This run uses the ASAP7 PDK with modified .lib files. The gates' delay, capacitance and power values were changed, so the results differ from those of the original ASAP7. The other PDK files (.lef, .gds, wire RC) are unchanged.

`src/rtl/ut_dot_sequencer.sv`:
```
// Read sequencer feeding the Ut-row dot-product stage: issues one contiguous
// DPRAM read burst per trigger, aligns operand strobes, then waits for the result.
module ut_dot_sequencer #(
    parameter int  MAX_LEN     = 512,
    parameter int  RD_LAT      = 2,
    parameter int  TIMEOUT_CYC = 1024,
    localparam int ADDR_W      = $clog2(MAX_LEN)
) (
    input  logic              sysClk,
    input  logic              reset,
    input  logic              trig,
    input  logic [9:0]        vec_len,
    input  logic              result_done,
    output logic              rd_en,
    output logic [ADDR_W-1:0] rd_addr,
    output logic              ut_tvalid,
    output logic              vec_tvalid,
    output logic              vec_tlast,
    output logic              busy,
    output logic              done,
    output logic              timeout,
    output logic [15:0]       lat_cnt,
    output logic [15:0]       overrun_cnt
);

    localparam int          TW        = $clog2(TIMEOUT_CYC + 1);
    localparam logic [9:0]  MAX_LEN_V = 10'(MAX_LEN);

    typedef enum logic [1:0] {
        IDLE     = 2'd0,
        ISSUE    = 2'd1,
        DRAIN    = 2'd2,
        WAIT_RES = 2'd3
    } state_e;

    state_e              state_q, state_d;
    logic [9:0]          len_q, len_d;
    logic [ADDR_W-1:0]   addr_q, addr_d;
    logic                rd_en_q, rd_en_d;
    logic                last_q, last_d;
    logic [RD_LAT-1:0]   vld_pipe_q, vld_pipe_d;
    logic [RD_LAT-1:0]   lst_pipe_q, lst_pipe_d;
    logic [2:0]          drain_q, drain_d;
    logic [TW-1:0]       wait_q, wait_d;
    logic [15:0]         lat_acc_q, lat_acc_d;
    logic [15:0]         lat_cnt_q, lat_cnt_d;
    logic [15:0]         ovr_q, ovr_d;
    logic [9:0]          len_clip_s;
    logic                done_s;
    logic                timeout_s;

    // Completion strobes land in the cycle result_done is seen, while still in WAIT_RES.
    assign done_s    = (state_q == WAIT_RES) && result_done;
    assign timeout_s = (state_q == WAIT_RES) && !result_done &&
                       (wait_q == TW'(TIMEOUT_CYC - 1));
    assign len_clip_s = (vec_len > MAX_LEN_V) ? MAX_LEN_V : vec_len;

    // Next-state logic for the FSM, strobe pipeline and status counters.
    always_comb begin
        state_d    = state_q;
        len_d      = len_q;
        addr_d     = addr_q;
        rd_en_d    = rd_en_q;
        last_d     = last_q;
        drain_d    = drain_q;
        wait_d     = wait_q;
        lat_acc_d  = lat_acc_q;
        lat_cnt_d  = lat_cnt_q;
        ovr_d      = ovr_q;
        vld_pipe_d = (vld_pipe_q << 1) | RD_LAT'(rd_en_q);
        lst_pipe_d = (lst_pipe_q << 1) | RD_LAT'(last_q);

        if ((state_q != IDLE) && (lat_acc_q != 16'hFFFF)) begin
            lat_acc_d = lat_acc_q + 16'd1;
        end else begin
            lat_acc_d = lat_acc_q;
        end

        if (trig && (state_q != IDLE) && (ovr_q != 16'hFFFF)) begin
            ovr_d = ovr_q + 16'd1;
        end else begin
            ovr_d = ovr_q;
        end

        case (state_q)
            IDLE: begin
                if (trig && (vec_len != 10'd0)) begin
                    state_d   = ISSUE;
                    len_d     = len_clip_s;
                    addr_d    = '0;
                    rd_en_d   = 1'b1;
                    last_d    = (len_clip_s == 10'd1);
                    lat_acc_d = 16'd1;
                end else begin
                    state_d = IDLE;
                end
            end
            ISSUE: begin
                if (last_q) begin
                    state_d = DRAIN;
                    rd_en_d = 1'b0;
                    last_d  = 1'b0;
                    addr_d  = '0;
                    drain_d = 3'd0;
                end else begin
                    addr_d = addr_q + ADDR_W'(1);
                    last_d = ((10'(addr_q) + 10'd2) == len_q);
                end
            end
            DRAIN: begin
                if (drain_q == 3'(RD_LAT - 1)) begin
                    state_d = WAIT_RES;
                    wait_d  = '0;
                end else begin
                    drain_d = drain_q + 3'd1;
                end
            end
            WAIT_RES: begin
                if (result_done) begin
                    state_d   = IDLE;
                    lat_cnt_d = lat_acc_q;
                end else if (timeout_s) begin
                    state_d = IDLE;
                end else begin
                    wait_d = wait_q + TW'(1);
                end
            end
            default: begin
                state_d = IDLE;
            end
        endcase
    end

    // State and output registers with synchronous reset.
    always_ff @(posedge sysClk) begin
        if (reset) begin
            state_q    <= IDLE;
            len_q      <= 10'd0;
            addr_q     <= '0;
            rd_en_q    <= 1'b0;
            last_q     <= 1'b0;
            vld_pipe_q <= '0;
            lst_pipe_q <= '0;
            drain_q    <= 3'd0;
            wait_q     <= '0;
            lat_acc_q  <= 16'd0;
            lat_cnt_q  <= 16'd0;
            ovr_q      <= 16'd0;
        end else begin
            state_q    <= state_d;
            len_q      <= len_d;
            addr_q     <= addr_d;
            rd_en_q    <= rd_en_d;
            last_q     <= last_d;
            vld_pipe_q <= vld_pipe_d;
            lst_pipe_q <= lst_pipe_d;
            drain_q    <= drain_d;
            wait_q     <= wait_d;
            lat_acc_q  <= lat_acc_d;
            lat_cnt_q  <= lat_cnt_d;
            ovr_q      <= ovr_d;
        end
    end

    assign rd_en       = rd_en_q;
    assign rd_addr     = addr_q;
    assign ut_tvalid   = vld_pipe_q[RD_LAT-1];
    assign vec_tvalid  = vld_pipe_q[RD_LAT-1];
    assign vec_tlast   = lst_pipe_q[RD_LAT-1];
    assign busy        = (state_q != IDLE);
    assign done        = done_s;
    assign timeout     = timeout_s;
    assign lat_cnt     = lat_cnt_q;
    assign overrun_cnt = ovr_q;

endmodule

```
`config.mk`:
```
export PLATFORM = asap7
export DESIGN_NAME = ut_dot_sequencer
export DESIGN_NICKNAME = d
export VERILOG_FILES = /design/src/rtl/ut_dot_sequencer.sv
export SDC_FILE = /design/constraint.sdc
export NUM_CORES = 1
export LEC_CHECK = 0
export BC_NLDM_LIB_FILES = /design/modified/asap7sc7p5t_AO_RVT_FF_nldm_211120.lib /design/modified/asap7sc7p5t_INVBUF_RVT_FF_nldm_220122.lib /design/modified/asap7sc7p5t_OA_RVT_FF_nldm_211120.lib /design/modified/asap7sc7p5t_SIMPLE_RVT_FF_nldm_211120.lib /design/modified/asap7sc7p5t_SEQ_RVT_FF_nldm_220123.lib
export BUFFER_PORTS_ARGS = -buffer_cell BUFx4_ASAP7_75t_R
export CAP_MARGIN = 10
export CORE_ASPECT_RATIO = 0.5
export CORE_MARGIN = 0.5
export CORE_UTILIZATION = 50
export CORNER = BC
export DETAILED_ROUTE_END_ITERATION = 8
export PLACE_DENSITY = 0.7
export SLEW_MARGIN = 40
export SYNTH_ARGS = -nofsm -noshare
export SYNTH_HDL_FRONTEND = slang
export SYNTH_SLANG_ARGS = --single-unit
```
`constraint.sdc`:
```
# times in ps, capacitances in fF
create_clock -name sysClk -period 1310 [get_ports sysClk]
set_clock_uncertainty 5 [all_clocks]
set_input_delay 262 -clock sysClk [delete_from_list [all_inputs] [get_ports sysClk]]
set_output_delay 262 -clock sysClk [all_outputs]
set_load 1 [all_outputs]
```
`asap7_excerpts/config.mk`:
```
# Some lines of asap7/config.mk
# A value set with ?= is a default, which the design's own settings replace.
export DONT_USE_CELLS          = *x1p*_ASAP7* *xp*_ASAP7*
export DONT_USE_CELLS          += SDF* ICG*
export PLACE_DENSITY ?= 0.60
export MIN_ROUTING_LAYER       ?= M2
export MIN_CLK_ROUTING_LAYER   ?= M4
export MAX_ROUTING_LAYER       ?= M7
```
`asap7_excerpts/tech.lef`:
```
# Some lines of asap7/lef/asap7_tech_1x_201209.lef
LAYER M2
  TYPE ROUTING ;
  DIRECTION HORIZONTAL ;
  WIDTH 0.018 ;
  PITCH 0.045 0.036 ;
END M2
LAYER M3
  TYPE ROUTING ;
  DIRECTION VERTICAL ;
  PITCH 0.036 ;
  WIDTH 0.018 ;
END M3
LAYER M4
  TYPE ROUTING ;
  DIRECTION HORIZONTAL ;
  PITCH 0.048 ;
  WIDTH 0.024 ;
END M4
LAYER M5
  TYPE ROUTING ;
  DIRECTION VERTICAL ;
  PITCH 0.048 ;
  WIDTH 0.024 ;
END M5
LAYER M6
  TYPE ROUTING ;
  DIRECTION HORIZONTAL ;
  PITCH 0.064 ;
  WIDTH 0.032 ;
END M6
LAYER M7
  TYPE ROUTING ;
  DIRECTION VERTICAL ;
  PITCH 0.064 ;
  WIDTH 0.032 ;
  TYPE ROUTING ;
  DIRECTION VERTICAL ;
END M7
# Some lines of asap7/lef/asap7sc7p5t_28_R_1x_220121a.lef
SITE asap7sc7p5t
  CLASS CORE ;
  SIZE 0.054 BY 0.270 ;
END asap7sc7p5t
```
`asap7_excerpts/setRC.tcl`:
```
# Some lines of asap7/setRC.tcl
# kohm/um and fF/um, for estimates until the routed wires are extracted.
set_layer_rc -layer M2 -resistance 4.62311E-02 -capacitance 1.84542E-01
set_layer_rc -layer M3 -resistance 3.63251E-02 -capacitance 1.53955E-01
set_layer_rc -layer M4 -resistance 2.03083E-02 -capacitance 1.89434E-01
set_layer_rc -layer M5 -resistance 1.93005E-02 -capacitance 1.71593E-01
set_layer_rc -layer M6 -resistance 1.18619E-02 -capacitance 1.76146E-01
set_layer_rc -layer M7 -resistance 1.25311E-02 -capacitance 1.47030E-01
set_wire_rc -signal -resistance 3.23151E-02 -capacitance 1.73323E-01
set_wire_rc -clock -resistance 5.13971E-02 -capacitance 1.44549E-01
```
`asap7_excerpts/modified/cells.lib`:
```
/* modified .lib (not the original values) */
/* An excerpt, not the whole library; the values are the modified ones that the flow read. Cells:
   for some kinds of gate, the type with the most total area after synthesis of run 1. It also
   covers part of the worst setup path after synthesis of run 1. Some of that path's arcs have their
   delay table, with only the index points near the path's slews and loads. The other tables are
   samples, cut to their first index points. Units and nominal conditions, the same in each file,
   are given once. Other cells, attributes and tables are omitted. */
/* /design/modified/asap7sc7p5t_AO_RVT_FF_nldm_211120.lib (modified) */
library (asap7sc7p5t_AO_RVT_FF_nldm_211120) {
  delay_model : table_lookup;
  capacitive_load_unit (1,ff);
  leakage_power_unit : "1pW";
  time_unit : "1ps";
  voltage_unit : "1V";
  nom_voltage : 0.77;
  lu_table_template (delay_template_7x7_x1) {
    variable_1 : input_net_transition;
    variable_2 : total_output_net_capacitance;
  }
  cell (AO21x1_ASAP7_75t_R) {
    area : 0.08748;
    leakage_power () {
      value : 51.6695;
    }
    pin (Y) {
      direction : output;
      function : "(A1 * A2) + (B)";
      max_capacitance : 46.08;
      timing () {
        related_pin : "A1";
        timing_sense : positive_unate;
        timing_type : combinational;
        cell_rise (delay_template_7x7_x1) {
          index_1 ("5, 10");
          index_2 ("0.72, 1.44");
          values ( \
            "24.1188, 28.5682", \
            "25.8361, 30.2928" \
          );
        }
      }
    }
    pin (A1) {
      direction : input;
      capacitance : 0.582808;
    }
    pin (A2) {
      direction : input;
      capacitance : 0.596123;
    }
    pin (B) {
      direction : input;
      capacitance : 0.596395;
    }
  }
}
/* /design/modified/asap7sc7p5t_INVBUF_RVT_FF_nldm_220122.lib (modified) */
library (asap7sc7p5t_INVBUF_RVT_FF_nldm_211120) {
  lu_table_template (delay_template_7x7_x1) {
    variable_1 : input_net_transition;
    variable_2 : total_output_net_capacitance;
  }
  power_lut_template (power_template_7x7_x1) {
    variable_1 : input_transition_time;
    variable_2 : total_output_net_capacitance;
  }
  cell (BUFx2_ASAP7_75t_R) {
    area : 0.0729;
    leakage_power () {
      value : 63.4944;
    }
    pin (Y) {
      direction : output;
      function : "A";
      max_capacitance : 92.16;
      timing () {
        related_pin : "A";
        timing_sense : positive_unate;
        timing_type : combinational;
        cell_fall (delay_template_7x7_x1) {
          index_1 ("40, 80");
          index_2 ("5.76, 11.52");
          values ( \
            "49.3166, 61.1268", \
            "60.9987, 73.1359" \
          );
        }
      }
    }
    pin (A) {
      direction : input;
      capacitance : 0.669369;
    }
  }
  cell (BUFx5_ASAP7_75t_R) {
    area : 0.11664;
    pin (Y) {
      direction : output;
      function : "A";
      max_capacitance : 184.32;
      timing () {
        related_pin : "A";
        timing_sense : positive_unate;
        timing_type : combinational;
        cell_fall (delay_template_7x7_x1) {
          index_1 ("5, 10");
          index_2 ("5.76, 11.52");
          values ( \
            "30.773, 36.6147", \
            "33.4593, 39.3028" \
          );
        }
      }
    }
    pin (A) {
      direction : input;
      capacitance : 0.804576;
    }
  }
  cell (INVx1_ASAP7_75t_R) {
    area : 0.04374;
    leakage_power () {
      value : 16.9604;
    }
    pin (Y) {
      direction : output;
      function : "!A";
      max_capacitance : 46.08;
      timing () {
        related_pin : "A";
        timing_sense : negative_unate;
        timing_type : combinational;
        cell_fall (delay_template_7x7_x1) {
          index_1 ("40, 80");
          index_2 ("2.88, 5.76, 11.52, 23.04");
          values ( \
            "23.9287, 34.8799, 52.3608, 86.3639", \
            "30.7469, 45.6024, 67.8848, 102.549" \
          );
        }
      }
      internal_power () {
        related_pin : "A";
        rise_power (power_template_7x7_x1) {
          index_1 ("5, 10");
          index_2 ("0.72, 1.44, 2.88");
          values ( \
            "0.110841, 0.114156, 0.116876", \
            "0.106721, 0.108716, 0.110735" \
          );
        }
      }
    }
    pin (A) {
      direction : input;
      capacitance : 0.663205;
    }
  }
}
/* /design/modified/asap7sc7p5t_OA_RVT_FF_nldm_211120.lib (modified) */
library (asap7sc7p5t_OA_RVT_FF_nldm_211120) {
  lu_table_template (delay_template_7x7_x1) {
    variable_1 : input_net_transition;
    variable_2 : total_output_net_capacitance;
  }
  power_lut_template (power_template_7x7_x1) {
    variable_1 : input_transition_time;
    variable_2 : total_output_net_capacitance;
  }
  cell (OA211x2_ASAP7_75t_R) {
    area : 0.11664;
    leakage_power () {
      value : 65.922;
    }
    pin (Y) {
      direction : output;
      function : "(A1 * B * C) + (A2 * B * C)";
      max_capacitance : 92.16;
      timing () {
        related_pin : "A1";
        timing_sense : positive_unate;
        timing_type : combinational;
        cell_rise (delay_template_7x7_x1) {
          index_1 ("5, 10");
          index_2 ("1.44, 2.88");
          values ( \
            "30.7808, 35.3672", \
            "33.0381, 37.4723" \
          );
        }
      }
      internal_power () {
        related_pin : "C";
        when : "(!A1 * A2 * B)";
        rise_power (power_template_7x7_x1) {
          index_1 ("5, 10, 20");
          index_2 ("1.44, 2.88");
          values ( \
            "0.152379, 0.156362", \
            "0.150966, 0.154814", \
            "0.149212, 0.152463" \
          );
        }
      }
    }
    pin (A1) {
      direction : input;
      capacitance : 0.725162;
    }
    pin (A2) {
      direction : input;
      capacitance : 0.764361;
    }
    pin (B) {
      direction : input;
      capacitance : 0.585603;
    }
    pin (C) {
      direction : input;
      capacitance : 0.59933;
    }
  }
}
/* /design/modified/asap7sc7p5t_SIMPLE_RVT_FF_nldm_211120.lib (modified) */
library (asap7sc7p5t_SIMPLE_RVT_FF_nldm_250407) {
  lu_table_template (delay_template_7x7) {
    variable_1 : input_net_transition;
    variable_2 : total_output_net_capacitance;
  }
  cell (AND2x2_ASAP7_75t_R) {
    area : 0.08748;
    cell_leakage_power : 56.6615;
    leakage_power () {
      value : 56.6615;
    }
    pin (Y) {
      direction : output;
      function : "(A * B)";
      max_capacitance : 92.16;
      timing () {
        related_pin : "A";
        timing_sense : positive_unate;
        timing_type : combinational;
        cell_rise (delay_template_7x7) {
          index_1 ("5, 10");
          index_2 ("1.44, 2.88");
          values ( \
            "25.8012, 30.2192", \
            "27.5234, 31.9371" \
          );
        }
      }
    }
    pin (A) {
      direction : input;
      capacitance : 0.746496;
    }
    pin (B) {
      direction : input;
      capacitance : 0.761655;
    }
  }
  cell (NAND2x1_ASAP7_75t_R) {
    area : 0.08748;
    cell_leakage_power : 50.3857;
    leakage_power () {
      value : 50.3857;
    }
    pin (Y) {
      direction : output;
      function : "(!A) + (!B)";
      max_capacitance : 46.08;
      timing () {
        related_pin : "A";
        timing_sense : negative_unate;
        timing_type : combinational;
        cell_rise (delay_template_7x7) {
          index_1 ("10, 20, 40");
          index_2 ("2.88, 5.76, 11.52");
          values ( \
            "16.3997, 24.6109, 40.8796", \
            "20.0775, 28.3035, 44.6165", \
            "26.6213, 35.8343, 52.1475" \
          );
        }
      }
    }
    pin (A) {
      direction : input;
      capacitance : 1.24083;
    }
    pin (B) {
      direction : input;
      capacitance : 1.24263;
    }
  }
  cell (NOR2x1_ASAP7_75t_R) {
    area : 0.08748;
    cell_leakage_power : 39.9094;
    leakage_power () {
      value : 39.9094;
    }
    pin (Y) {
      direction : output;
      function : "(!A * !B)";
      max_capacitance : 46.08;
      timing () {
        related_pin : "A";
        timing_sense : negative_unate;
        timing_type : combinational;
        cell_rise (delay_template_7x7) {
          index_1 ("5, 10");
          index_2 ("0.72, 1.44");
          values ( \
            "8.3746, 10.7062", \
            "9.87886, 12.2849" \
          );
        }
      }
    }
    pin (A) {
      direction : input;
      capacitance : 1.41627;
    }
    pin (B) {
      direction : input;
      capacitance : 1.43545;
    }
  }
  cell (OR3x1_ASAP7_75t_R) {
    area : 0.08748;
    cell_leakage_power : 44.4121;
    leakage_power () {
      value : 44.4121;
    }
    pin (Y) {
      direction : output;
      function : "(A) + (B) + (C)";
      max_capacitance : 46.08;
      timing () {
        related_pin : "A";
        timing_sense : positive_unate;
        timing_type : combinational;
        cell_rise (delay_template_7x7) {
          index_1 ("5, 10");
          index_2 ("0.72, 1.44, 2.88");
          values ( \
            "20.3705, 24.6148, 32.5702", \
            "23.2401, 27.4898, 35.4605" \
          );
        }
      }
    }
    pin (A) {
      direction : input;
      capacitance : 0.660232;
    }
    pin (B) {
      direction : input;
      capacitance : 0.619319;
    }
    pin (C) {
      direction : input;
      capacitance : 0.652731;
    }
  }
  cell (XNOR2x2_ASAP7_75t_R) {
    area : 0.16038;
    cell_leakage_power : 129.667;
    leakage_power () {
      value : 129.667;
    }
    pin (Y) {
      direction : output;
      function : "(A * B) + (!A * !B)";
      max_capacitance : 92.16;
      timing () {
        related_pin : "A";
        timing_sense : non_unate;
        timing_type : combinational;
        cell_rise (delay_template_7x7) {
          index_1 ("5, 10, 20");
          index_2 ("1.44, 2.88");
          values ( \
            "24.4677, 27.1432", \
            "25.831, 28.5129", \
            "28.2172, 30.8957" \
          );
        }
      }
    }
    pin (A) {
      direction : input;
      capacitance : 1.2554;
    }
    pin (B) {
      direction : input;
      capacitance : 1.17663;
    }
  }
}
/* /design/modified/asap7sc7p5t_SEQ_RVT_FF_nldm_220123.lib (modified) */
library (asap7sc7p5t_SEQ_RVT_FF_nldm_220123) {
  lu_table_template (delay_template_7x7) {
    variable_1 : input_net_transition;
    variable_2 : total_output_net_capacitance;
  }
  power_lut_template (passive_power_template_7x1) {
    variable_1 : input_transition_time;
  }
  cell (DFFHQNx1_ASAP7_75t_R) {
    area : 0.2916;
    leakage_power () {
      value : 111.517;
    }
    pin (QN) {
      direction : output;
      function : "IQN";
      max_capacitance : 46.08;
      timing () {
        related_pin : "CLK";
        timing_sense : non_unate;
        timing_type : rising_edge;
        cell_rise (delay_template_7x7) {
          index_1 ("5, 10");
          index_2 ("0.72, 1.44, 2.88");
          values ( \
            "60.0837, 66.0134, 75.7086", \
            "62.8835, 68.7424, 78.4485" \
          );
        }
      }
    }
    pin (CLK) {
      direction : input;
      capacitance : 0.605532;
      internal_power () {
        when : "(!D * !QN)";
        fall_power (passive_power_template_7x1) {
          index_1 ("5, 10, 20");
          values ( \
            "0.59125, 0.586477, 0.58223" \
          );
        }
      }
    }
    pin (D) {
      direction : input;
      capacitance : 0.720766;
    }
    ff (IQN,IQNN) {
      clocked_on : "CLK";
      next_state : "!D";
    }
  }
}
```
Results with the modified .lib:
======== Word-level counts from Yosys, hierarchy flattened ========
Index checks and enable logic that the tools add are counted.
operators by class
  add/subtract/negate cells ............... 6
  order comparisons ....................... 1
  eq/ne operators ......................... 16
  mux-type cells .......................... 26
  bitwise gates (word level) .............. 2
  reduce and logical (&&, ||, !) cells .... 21
operators by type and width
  cell                                                    number
  2-to-1 mux 16 bit                                       3
  2-to-1 mux 11 bit                                       3
  adder 16 x 1 -> 16 bit (second input constant)          2
  != test 16 bit (second input constant)                  2
  one-hot mux 11 bit (2 select lines)                     1
  2-to-1 mux 9 bit                                        2
  one-hot mux 9 bit (2 select lines)                      1
  != test 2 bit (second input constant)                   6
  adder 11 x 1 -> 11 bit (second input constant)          1
  == test 11 x 10 -> 1 bit (second input constant)        1
  adder 9 x 2 -> 10 bit (second input constant)           1
  == test 10 x 1 -> 1 bit (second input constant)         1
  == test 10 bit                                          1
  greater-than comparator 10 bit (second input constant)  1
  2-to-1 mux 10 bit                                       1
  nonzero test 10 bit                                     1
  adder 9 x 1 -> 9 bit (second input constant)            1
  AND reduction 3 bit                                     3
  2-to-1 mux 2 bit                                        4
  one-hot mux 2 bit (4 select lines)                      1
  nonzero test 2 bit                                      4
  logical AND 1 bit                                       7
  2-to-1 mux 3 bit                                        2
  one-hot mux 3 bit (2 select lines)                      1
  12 further kinds                                        21
storage, ports and cells
  flip-flop bits (word level) ............. 89
  output and inout bits ................... 48
  word-level logic and storage cells ...... 84

======== Longest topological paths before layout ========
Gate-level depths: netlist of run 1.
  depth after elaboration ................. 6
  depth in mapped cells ................... 7
  depth with buffers taken out ............ 6

======== Least setup slack after synthesis of run 1 ========
No wires, ideal clock.
  path kind ............................... input -> output
  from .................................... input port result_done
  to ...................................... output port done
  data arrival time ....................... 436.4 ps
  data required time ...................... 1043.0 ps
  setup slack ............................. 606.6 ps
  stages on the path ...................... 4
  path buffers ............................ 2
  path through ............................ BUFx5 -> NAND2x1 -> INVx1 -> BUFx2
on the way
  cells in the longest elaborated chain, start to end .. 1
RTL lines
  what                line  RTL
  start: declaration  13    input logic result_done,
  logical AND 1 bit   53    assign done_s = (state_q == WAIT_RES) && result_done;
  end: declaration    20    output logic done,
No other way between the ends.

======== Final worst setup path of run 1 ========
  from .................................... register state_q[1]
  to ...................................... output port done
on the way
  cells in the longest elaborated chain, start to end .. 2
RTL lines
  what                      line  RTL
  start: declaration        36    state_e state_q, state_d;
  start signal: assignment  150   state_q <= state_d;
  == test 2 bit             53
  logical AND 1 bit         53
No other way between the ends.

======== Use of the excerpt's cells after synthesis of run 1 ========
instances and area
  cell                           number  total area (um^2)
  DFFHQNx1                       89      25.952
  OA211x2                        36      4.199
  INVx1                          80      3.499
  XNOR2x2                        20      3.208
  AO21x1                         32      2.799
  NOR2x1                         30      2.624
  AND2x2                         26      2.274
  OR3x1                          26      2.274
  NAND2x1                        25      2.187
  BUFx2                          18      1.312
  BUFx5                          1       0.117
  types not in the excerpt (22)  141     15.557
  total                          524     66.004

======== Slew, load and delay along the worst setup path after synthesis of run 1 ========
No wires, ideal clock.
start of the path
  path kind ............................... input -> output
  arrival at the input port ............... 262.0 ps
arcs
  cell     pins    transitions   input transition (ps)  load capacitance (fF)  cell delay (ps)  arrival at the output (ps)
  BUFx5    A -> Y  fall -> fall  0.0                    7.22                   29.6             291.6
  NAND2x1  A -> Y  fall -> rise  20.8                   6.77                   31.5             323.0
  INVx1    A -> Y  rise -> fall  52.3                   9.37                   50.0             373.1
  BUFx2    A -> Y  fall -> fall  69.4                   8.36                   63.3             436.4
at the end point
  data arrival time ....................... 436.4 ps
  data required time ...................... 1043.0 ps
  setup slack ............................. 606.6 ps

Results with the modified .lib:
==> results of run 1 <==
## cells by family (layout without fill, tap and decap cells)
logic type | after synthesis | in the layout | synth area share (%)
AO/OA/AOI/OAI | 122 | 122 | 20.4
AND/OR/NAND/NOR | 186 | 186 | 26.6
XOR/XNOR | 22 | 22 | 5.35
buffers and inverters | 105 | 158 | 8.35
flip-flops | 89 | 89 | 39.3
## sequential cells by signal, indices dropped and copies added (netlist names), 3 cells and up
name / count
lat_acc_q: 16
lat_cnt: 16
overrun_cnt: 16
wait_q: 11
len_q: 10
rd_addr: 9
drain_q: 3
## where the power goes
| part | switching (uW) | total [uW] | internal, uW |
|---|---|---|---|
| registers | 3.26 | 88.6 | 85.4 |
| clock network | 42.8 | 74.2 | 31.4 |
| logic | 12.7 | 19.9 | 7.17 |
| total | 58.8 | 183 | 124 |
## metrics by stage
stage               setup slack [ps]  power, uW  hold slack, ps  cells  cell area (um^2)
floorplan                        607        108            54.8    524              66.0
global placement                 540        112            55.1    619              72.0
detailed placement               538        112            56.1    619              72.0
CTS                              477        184            57.2    635              74.5
global route                     453        188            59.6    635              74.5
finish                           478        183            56.9    635              74.5
## metal layers
layer / share of wire [%] / GRT usage [%] / vias to the layer above
M1: - / - / 1906
M2: 48 / 22.8 / 2473
M3: 44 / 15.0 / 175
M4: 6.1 / 3.16 / 40
M5: 2.2 / 2.22 / 0
M6: 0 / 0 / 0
M7: 0 / 0 / -
## final timing paths
kind,start,end,cells past startpoint
worst min-delay path,vld_pipe_q[0],vld_pipe_q[1],1
worst min register to register,vld_pipe_q[0],vld_pipe_q[1],1
worst max-delay path,state_q[1],done,4
worst max register to register,overrun_cnt[3],overrun_cnt[8],5
## cell usage after synthesis
cell / n / area (um^2)
AND3x1: 24 / 2.10
OA211x2: 36 / 4.20
OR2x2: 11 / 0.962
OA21x2: 11 / 1.12
BUFx3: 4 / 0.350
AOI211x1: 2 / 0.350
AOI21x1: 8 / 0.933
NOR2x1: 30 / 2.62
NAND2x1: 25 / 2.19
INVx1: 80 / 3.50
OAI22x1: 1 / 0.146
BUFx5: 1 / 0.117
BUFx4f: 2 / 0.233
NAND3x1: 2 / 0.321
NOR3x1: 5 / 0.802
XNOR2x2: 20 / 3.21
OR3x1: 26 / 2.27
AO211x2: 1 / 0.233
AO32x2: 4 / 0.525
DFFHQNx1: 89 / 26.0
OR5x2: 1 / 0.131
AO21x2: 1 / 0.102
AO21x1: 32 / 2.80
XOR2x2: 2 / 0.321
BUFx2: 18 / 1.31
OR4x1: 20 / 2.04
AND2x2: 26 / 2.27
OR5x1: 6 / 0.700
AND5x1: 7 / 0.816
OR3x4: 1 / 0.131
AO32x1: 13 / 1.52
AND4x1: 2 / 0.204
OAI21x1: 13 / 1.52
## area by class of cell
cell class / instances / area [um^2] / area share [%]
clock inverter: 4 / 0.598 / 0.802
tap: 58 / 1.69 / 2.27
inverter: 80 / 3.50 / 4.70
sequential: 89 / 26.0 / 34.8
clock buffer: 12 / 1.91 / 2.56
timing repair buffer: 62 / 6.31 / 8.47
multi-input combinational: 330 / 34.5 / 46.4
==> results.cfg, run 1 <==
[detailed_routing]
drc_errors = 0
drt_pass1_iterations = 4
drt_iter0_drc = 81
via_per_inst = 7.23
vias = 4594
detail-route-antenna-nets = 0
wl_m2_um = 540
wl_m3_um = 493
dr_wl_m4_um = 69
wire_per_inst_um = 1.78
totalWireLength_um = 1130

[worst_setup_path]
worst_path_max_delay_cell = DFFHQNx1
crit_type = flop to output pin
max_stage_delay_ps = 136
ff2ff_setup_slack_ps = 802
cp_max_fo = 18
required_ps = 1043
end_kind = output pin
critPathTopFamily = buffers and inverters
path_buf_inv = 2
cp-start-kind = flop
worstPathCellList = NOR2x1 -> NAND2x1 -> INVx1 -> BUFx4
crit_arrival_ps = 565

[clock_network]
cts_tree = built
insertion_delay_ps = 91
cts_buffers = 9
clock_path_buffers = 2
hold_buffers = 0
postCtsSetupRepairBufs = 0
cts_resized = 0
cts.clk_slew.worst_paths_ps = 39
htree_levels = 3
cts.sinks = 89
cts_root_buf = BUFx4

[yosys]
netlist_instances = 524
synth_area_um2 = 66.0
yosys_warnings = 1
ys_types = 33
yosys_register_bits = 89
syn_nets = 538
synth_seq_area_share_pct = 39.3
postSynthAreaPerCell_um2 = 0.126

[placed_design]
dp_hpwl_um = 830
numPortBuffers = 61
gp_congestion = 0.556

[timing]
slew_viol_final = 0
setup_viol_count_final = 0
hold_viol_final = 0
worst_slew_pin_slew_ps = 174
rsz0062_at_grt = no
min_period_ps = 832
finalCritPeriodShare_pct = 63.5
relSlewSlack_pct = 45.6
max_freq_mhz = 1200
tns_ps = 0

[power]
ir_drop_mv = 1.03
power.leakage_uw = 0.0342
power.density_nw_per_um2 = 2450

[final_layout]
final_common_cell = DFFHQNx1
nFillCells = 685
nNetsFinal = 586
utilization_pct = 58.7
final_cell_mix = DFFHQNx1, INVx1, BUFx4, OA211x2, AO21x1
diodes = 0
drive_above_1_share_pct = 33.1
syn2layout_area_growth_pct = 12.9

[run_status]
outcome = finished, final reports clean

[worst_hold_path]
min_path_type = flop to flop

[grt]
grt_max_degree = 30
grt-ovfl-total = 0
grt_pass1_wl_um = 1850
grt_pass1_vias = 4100
grt_usage_pct = 8.79

[job]
cap_violations = 0

[floorplanning]
die_area_um2 = 157
die_h_um = 9.12
core_um2 = 127
die_x_um = 17.2
io_pins = 62
initial_core_util_pct = 52.0
rows = 29
(Power assumes the default switching activity.)
==> run 2: changes to the inputs <==
==> constraint.sdc (replaced) <==
# times in ps, capacitances in fF
create_clock -name sysClk -period 820 [get_ports sysClk]
set_clock_uncertainty 5 [all_clocks]
set_input_delay 164 -clock sysClk [delete_from_list [all_inputs] [get_ports sysClk]]
set_output_delay 164 -clock sysClk [all_outputs]
set_load 1 [all_outputs]
Results with the modified .lib:
==> run 2 against run 1 <==
Against the previous run:
- routed wire length grew 0.18%
- non-clock buffer count is the same
- flip-flop and latch count is the same
- first-iteration DRC count shrank 6.2%
- worst setup slack lost 390 ps
- critical path depth is the same
==> results.cfg, run 2 (synthesis results as in run 1) <==
[worst_hold_path]
whs_endpoint = lst_pipe_q[1]
whs_path_depth = 1
min_path_type = flop to flop
hold_start = lst_pipe_q[0]

[timing]
setup_viol_count_final = 0
hold_viol_final = 0
relSlewSlack_pct = 49.4
tns_ps = 0
min_period_ps = 737
finalCritPeriodShare_pct = 89.9
slew_viol_final = 0
whs_ps = 59.2
rsz0062_at_grt = no
worst_slew_pin_slew_ps = 162
max_freq_mhz = 1360

[worst_setup_path]
worstPathCellList = NOR2x1 -> NAND2x1 -> INVx1 -> BUFx4
end_kind = output pin
r2r_start = overrun_cnt[3]
startpoint = state_q[1]
max_stage_delay_ps = 136
cp_max_fo = 18
cp-start-kind = flop
worst_path_max_delay_cell = DFFHQNx1
path_buf_inv = 2
required_ps = 651
critPathTopFamily = buffers and inverters
ff2ff_setup_slack_ps = 313
crit_type = flop to output pin
reg2regPathDepth = 5
crit_arrival_ps = 568
worstReg2RegEnd = overrun_cnt[8]

[final_layout]
nNetsFinal = 586
drive_above_1_share_pct = 33.2
final_cell_mix = DFFHQNx1, INVx1, BUFx4, OA211x2, AO21x1
syn2layout_area_growth_pct = 11.3
final_common_cell = DFFHQNx1
diodes = 0

[clock_network]
cts_root_buf = BUFx4
cts.sinks = 89
cts.clk_slew.worst_paths_ps = 36
cts_tree = built
insertion_delay_ps = 91
postCtsSetupRepairBufs = 0
cts_buffers = 9
htree_levels = 3
clock_path_buffers = 2
hold_buffers = 0
cts_resized = 0

[detailed_routing]
detail-route-antenna-nets = 0
via_per_inst = 7.33
vias = 4645
drt_iter0_drc = 76
drt_pass1_iterations = 4
wire_per_inst_um = 1.78
drc_errors = 0
totalWireLength_um = 1130

[grt]
grt-ovfl-total = 0
grt_pass1_wl_um = 1850
grt_usage_pct = 8.88
grt_max_degree = 38
grt_pass1_vias = 4109

[run_status]
outcome = finished, final reports clean

[placed_design]
gp_congestion = 0.571
dp_hpwl_um = 824
numPortBuffers = 61

[power]
power.density_nw_per_um2 = 3570
ir_drop_mv = 1.33
total_power_uw = 262
power.leakage_uw = 0.0336

[job]
cap_violations = 0

[floorplanning]
die_area_um2 = 157
die_x_um = 17.2
die_h_um = 9.12
core_um2 = 127
initial_core_util_pct = 52.0
rows = 29
io_pins = 62
run 2: changes by cell type in the layout (fill, tap and decap cells not counted), sizes merged:
cell / previous run / this run
BUF: 74 / 71
INV: 83 / 86
CKINVDC: 1 / 0
run 2: layer usage:
metal / track usage (%) / wire [um] / up-vias
M1: - / - / 1905
M2: 23.3 / 523 / 2462
M3: 14.7 / 488 / 234
M4: 3.18 / 88 / 44
M5: 2.61 / 32 / 0
M6: 0 / 0 / 0
M7: 0 / 0 / -
run 2: cell type report:
class,count,area (um^2)
repair buffers,62,6.31
flip-flops and latches,89,26.0
multi-input cells,330,34.5
clock buffers,9,0.919
well taps,58,1.69
clock inverters,6,0.510
inverters,80,3.51
fillers,673,53.4
run 2: report_power, final:
part	internal, uW	total (uW)	switching [uW]	leakage, uW
logic	11.5	31.9	20.4	0.0220
clock network	23.9	88.5	64.6	0.000695
registers	136	142	5.17	0.0108
total	172	262	90.2	0.0336
run 2: through the flow:
stage / setup slack, ps / cells / area [um^2] / util, %
floorplan: 306 / 524 / 66.0 / -
CTS: 88.8 / 634 / 73.4 / 57.9
detailed placement: 196 / 619 / 72.0 / 56.8
global placement: 200 / 619 / 72.0 / 56.8
global route: 58.0 / 634 / 73.4 / 57.9
finish: 82.8 / 634 / 73.4 / 57.9
run 2: how the worst max path moves through the flow:
stage	end	slack [ps]	cells after the start
2_1_floorplan	lat_acc_q[11]	306	7
3_3_place_gp	done	200	4
3_5_place_dp	done	196	4
4_1_cts	done	89	4
5_1_grt	done	58	4
6_report	done	83	4
==> run 3: changes to the inputs <==
--- a/config.mk
+++ b/config.mk
@@ -6,7 +6,7 @@
 export NUM_CORES = 1
 export LEC_CHECK = 0
 export BC_NLDM_LIB_FILES = /design/modified/asap7sc7p5t_AO_RVT_FF_nldm_211120.lib /design/modified/asap7sc7p5t_INVBUF_RVT_FF_nldm_220122.lib /design/modified/asap7sc7p5t_OA_RVT_FF_nldm_211120.lib /design/modified/asap7sc7p5t_SIMPLE_RVT_FF_nldm_211120.lib /design/modified/asap7sc7p5t_SEQ_RVT_FF_nldm_220123.lib
-export BUFFER_PORTS_ARGS = -buffer_cell BUFx4_ASAP7_75t_R
+export BUFFER_PORTS_ARGS = -buffer_cell BUFx3_ASAP7_75t_R
 export CAP_MARGIN = 10
 export CORE_ASPECT_RATIO = 0.5
 export CORE_MARGIN = 0.5
Results with the modified .lib:
==> run 3 against run 2 <==
Against the previous run:
- register-to-register slack lost 4 ps
- routed wire length increased by 0.27%
- sequential power about the same
- via count grew 0.75%
- clock power is 22% higher
- largest cell class unchanged
==> results.cfg, run 3 (synthesis results as in run 1) <==
[power]
ir_drop_mv = 1.45
power.leakage_uw = 0.0340
power.density_nw_per_um2 = 3830

[worst_hold_path]
min_path_type = flop to flop

[worst_setup_path]
worst_path_max_delay_cell = DFFHQNx1
path_buf_inv = 3
crit_arrival_ps = 497
end_kind = output pin
required_ps = 651
critPathTopFamily = buffers and inverters
crit_type = flop to output pin
cp-start-kind = flop
cp_max_fo = 18
worstPathCellList = NOR2x1 -> BUFx3 -> NAND2x1 -> INVx1 -> BUFx3
crit_top_cell = BUFx3
max_stage_delay_ps = 136

[floorplanning]
die_area_um2 = 157
core_um2 = 127
die_x_um = 17.2
initial_core_util_pct = 52.0
rows = 29
die_h_um = 9.12
io_pins = 62

[detailed_routing]
drt_iter0_drc = 135
via_per_inst = 7.32
totalWireLength_um = 1130
detail-route-antenna-nets = 0
dr_wl_m4_um = 98
wire_per_inst_um = 1.77
vias = 4680
wl_m2_um = 520
wl_m3_um = 488
drt_pass1_iterations = 4
drc_errors = 0

[clock_network]
clock_path_buffers = 2
insertion_delay_ps = 91
cts.clk_slew.worst_paths_ps = 39
htree_levels = 3
postCtsSetupRepairBufs = 0
cts_root_buf = BUFx4
cts_tree = built
cts.sinks = 89
hold_buffers = 0
cts_resized = 0
cts_buffers = 9

[timing]
hold_viol_final = 0
min_period_ps = 666
rsz0062_at_grt = no
tns_ps = 0
worst_slew_pin_slew_ps = 157
max_freq_mhz = 1500
slew_viol_final = 0
setup_viol_count_final = 0
relSlewSlack_pct = 51.0
finalCritPeriodShare_pct = 81.2

[grt]
grt_usage_pct = 8.75
grt_max_degree = 25
grt-ovfl-total = 0
grt_pass1_vias = 4138
grt_pass1_wl_um = 1830

[placed_design]
dp_hpwl_um = 829
gp_congestion = 0.558
numPortBuffers = 61

[final_layout]
drive_above_1_share_pct = 33.7
final_cell_mix = DFFHQNx1, INVx1, BUFx3, OA211x2, AO21x1
diodes = 0
final_common_cell = DFFHQNx1
utilization_pct = 58.0
nNetsFinal = 590
syn2layout_area_growth_pct = 11.4
nFillCells = 673

[job]
cap_violations = 0

[run_status]
outcome = finished, final reports clean
run 3: cell types whose count changed in the layout (fill, tap and decap cells not counted), sizes merged:
cell  delta
BUF      +6
INV      -1
run 3: metrics by stage:
stage / worst slack, ps / power [uW] / area [um^2] / hold WS (ps) / cells
2_1_floorplan: 306 / 172 / 66.0 / 54.8 / 524
3_3_place_gp: 228 / 178 / 71.3 / 55.2 / 621
3_5_place_dp: 225 / 178 / 71.3 / 55.1 / 621
4_1_cts: 157 / 282 / 73.2 / 56.7 / 637
5_1_grt: 136 / 288 / 73.5 / 59.2 / 639
6_report: 154 / 282 / 73.5 / 56.1 / 639
run 3: final timing paths:
| path | startpoint | endpoint | slack [ps] | cells past startpoint |
|---|---|---|---|---|
| hold reg to reg | vld_pipe_q[0] | vld_pipe_q[1] | 56 | 1 |
| hold / removal | vld_pipe_q[0] | vld_pipe_q[1] | 56 | 1 |
| setup reg to reg | overrun_cnt[3] | overrun_cnt[8] | 309 | 5 |
| setup / recovery | state_q[1] | done | 154 | 5 |
run 3: metal layers:
metal	global-route usage [%]	share of wire, %	up-vias
M1	-	-	1914
M2	22.2	46	2479
M3	15.1	43	246
M4	3.43	8.6	41
M5	2.27	2.4	0
M6	0	0	0
M7	0	0	-
run 3: cell type report:
type / instances / area (um^2) / area share [%]
Inverter: 80 / 3.50 / 4.76
Tap cell: 58 / 1.69 / 2.30
Multi-Input combinational cell: 330 / 34.5 / 47.0
Sequential cell: 89 / 26.0 / 35.3
Timing Repair Buffer: 66 / 5.86 / 7.97
Clock inverter: 5 / 0.496 / 0.674
Clock buffer: 11 / 1.47 / 2.00
run 3: report_power, final:
group / leakage (uW) / internal (uW) / switching (uW)
registers: 0.0108 / 136 / 5.22
clock network: 0.00110 / 38.7 / 69.4
logic: 0.0220 / 11.3 / 20.6
total: 0.0340 / 186 / 95.2
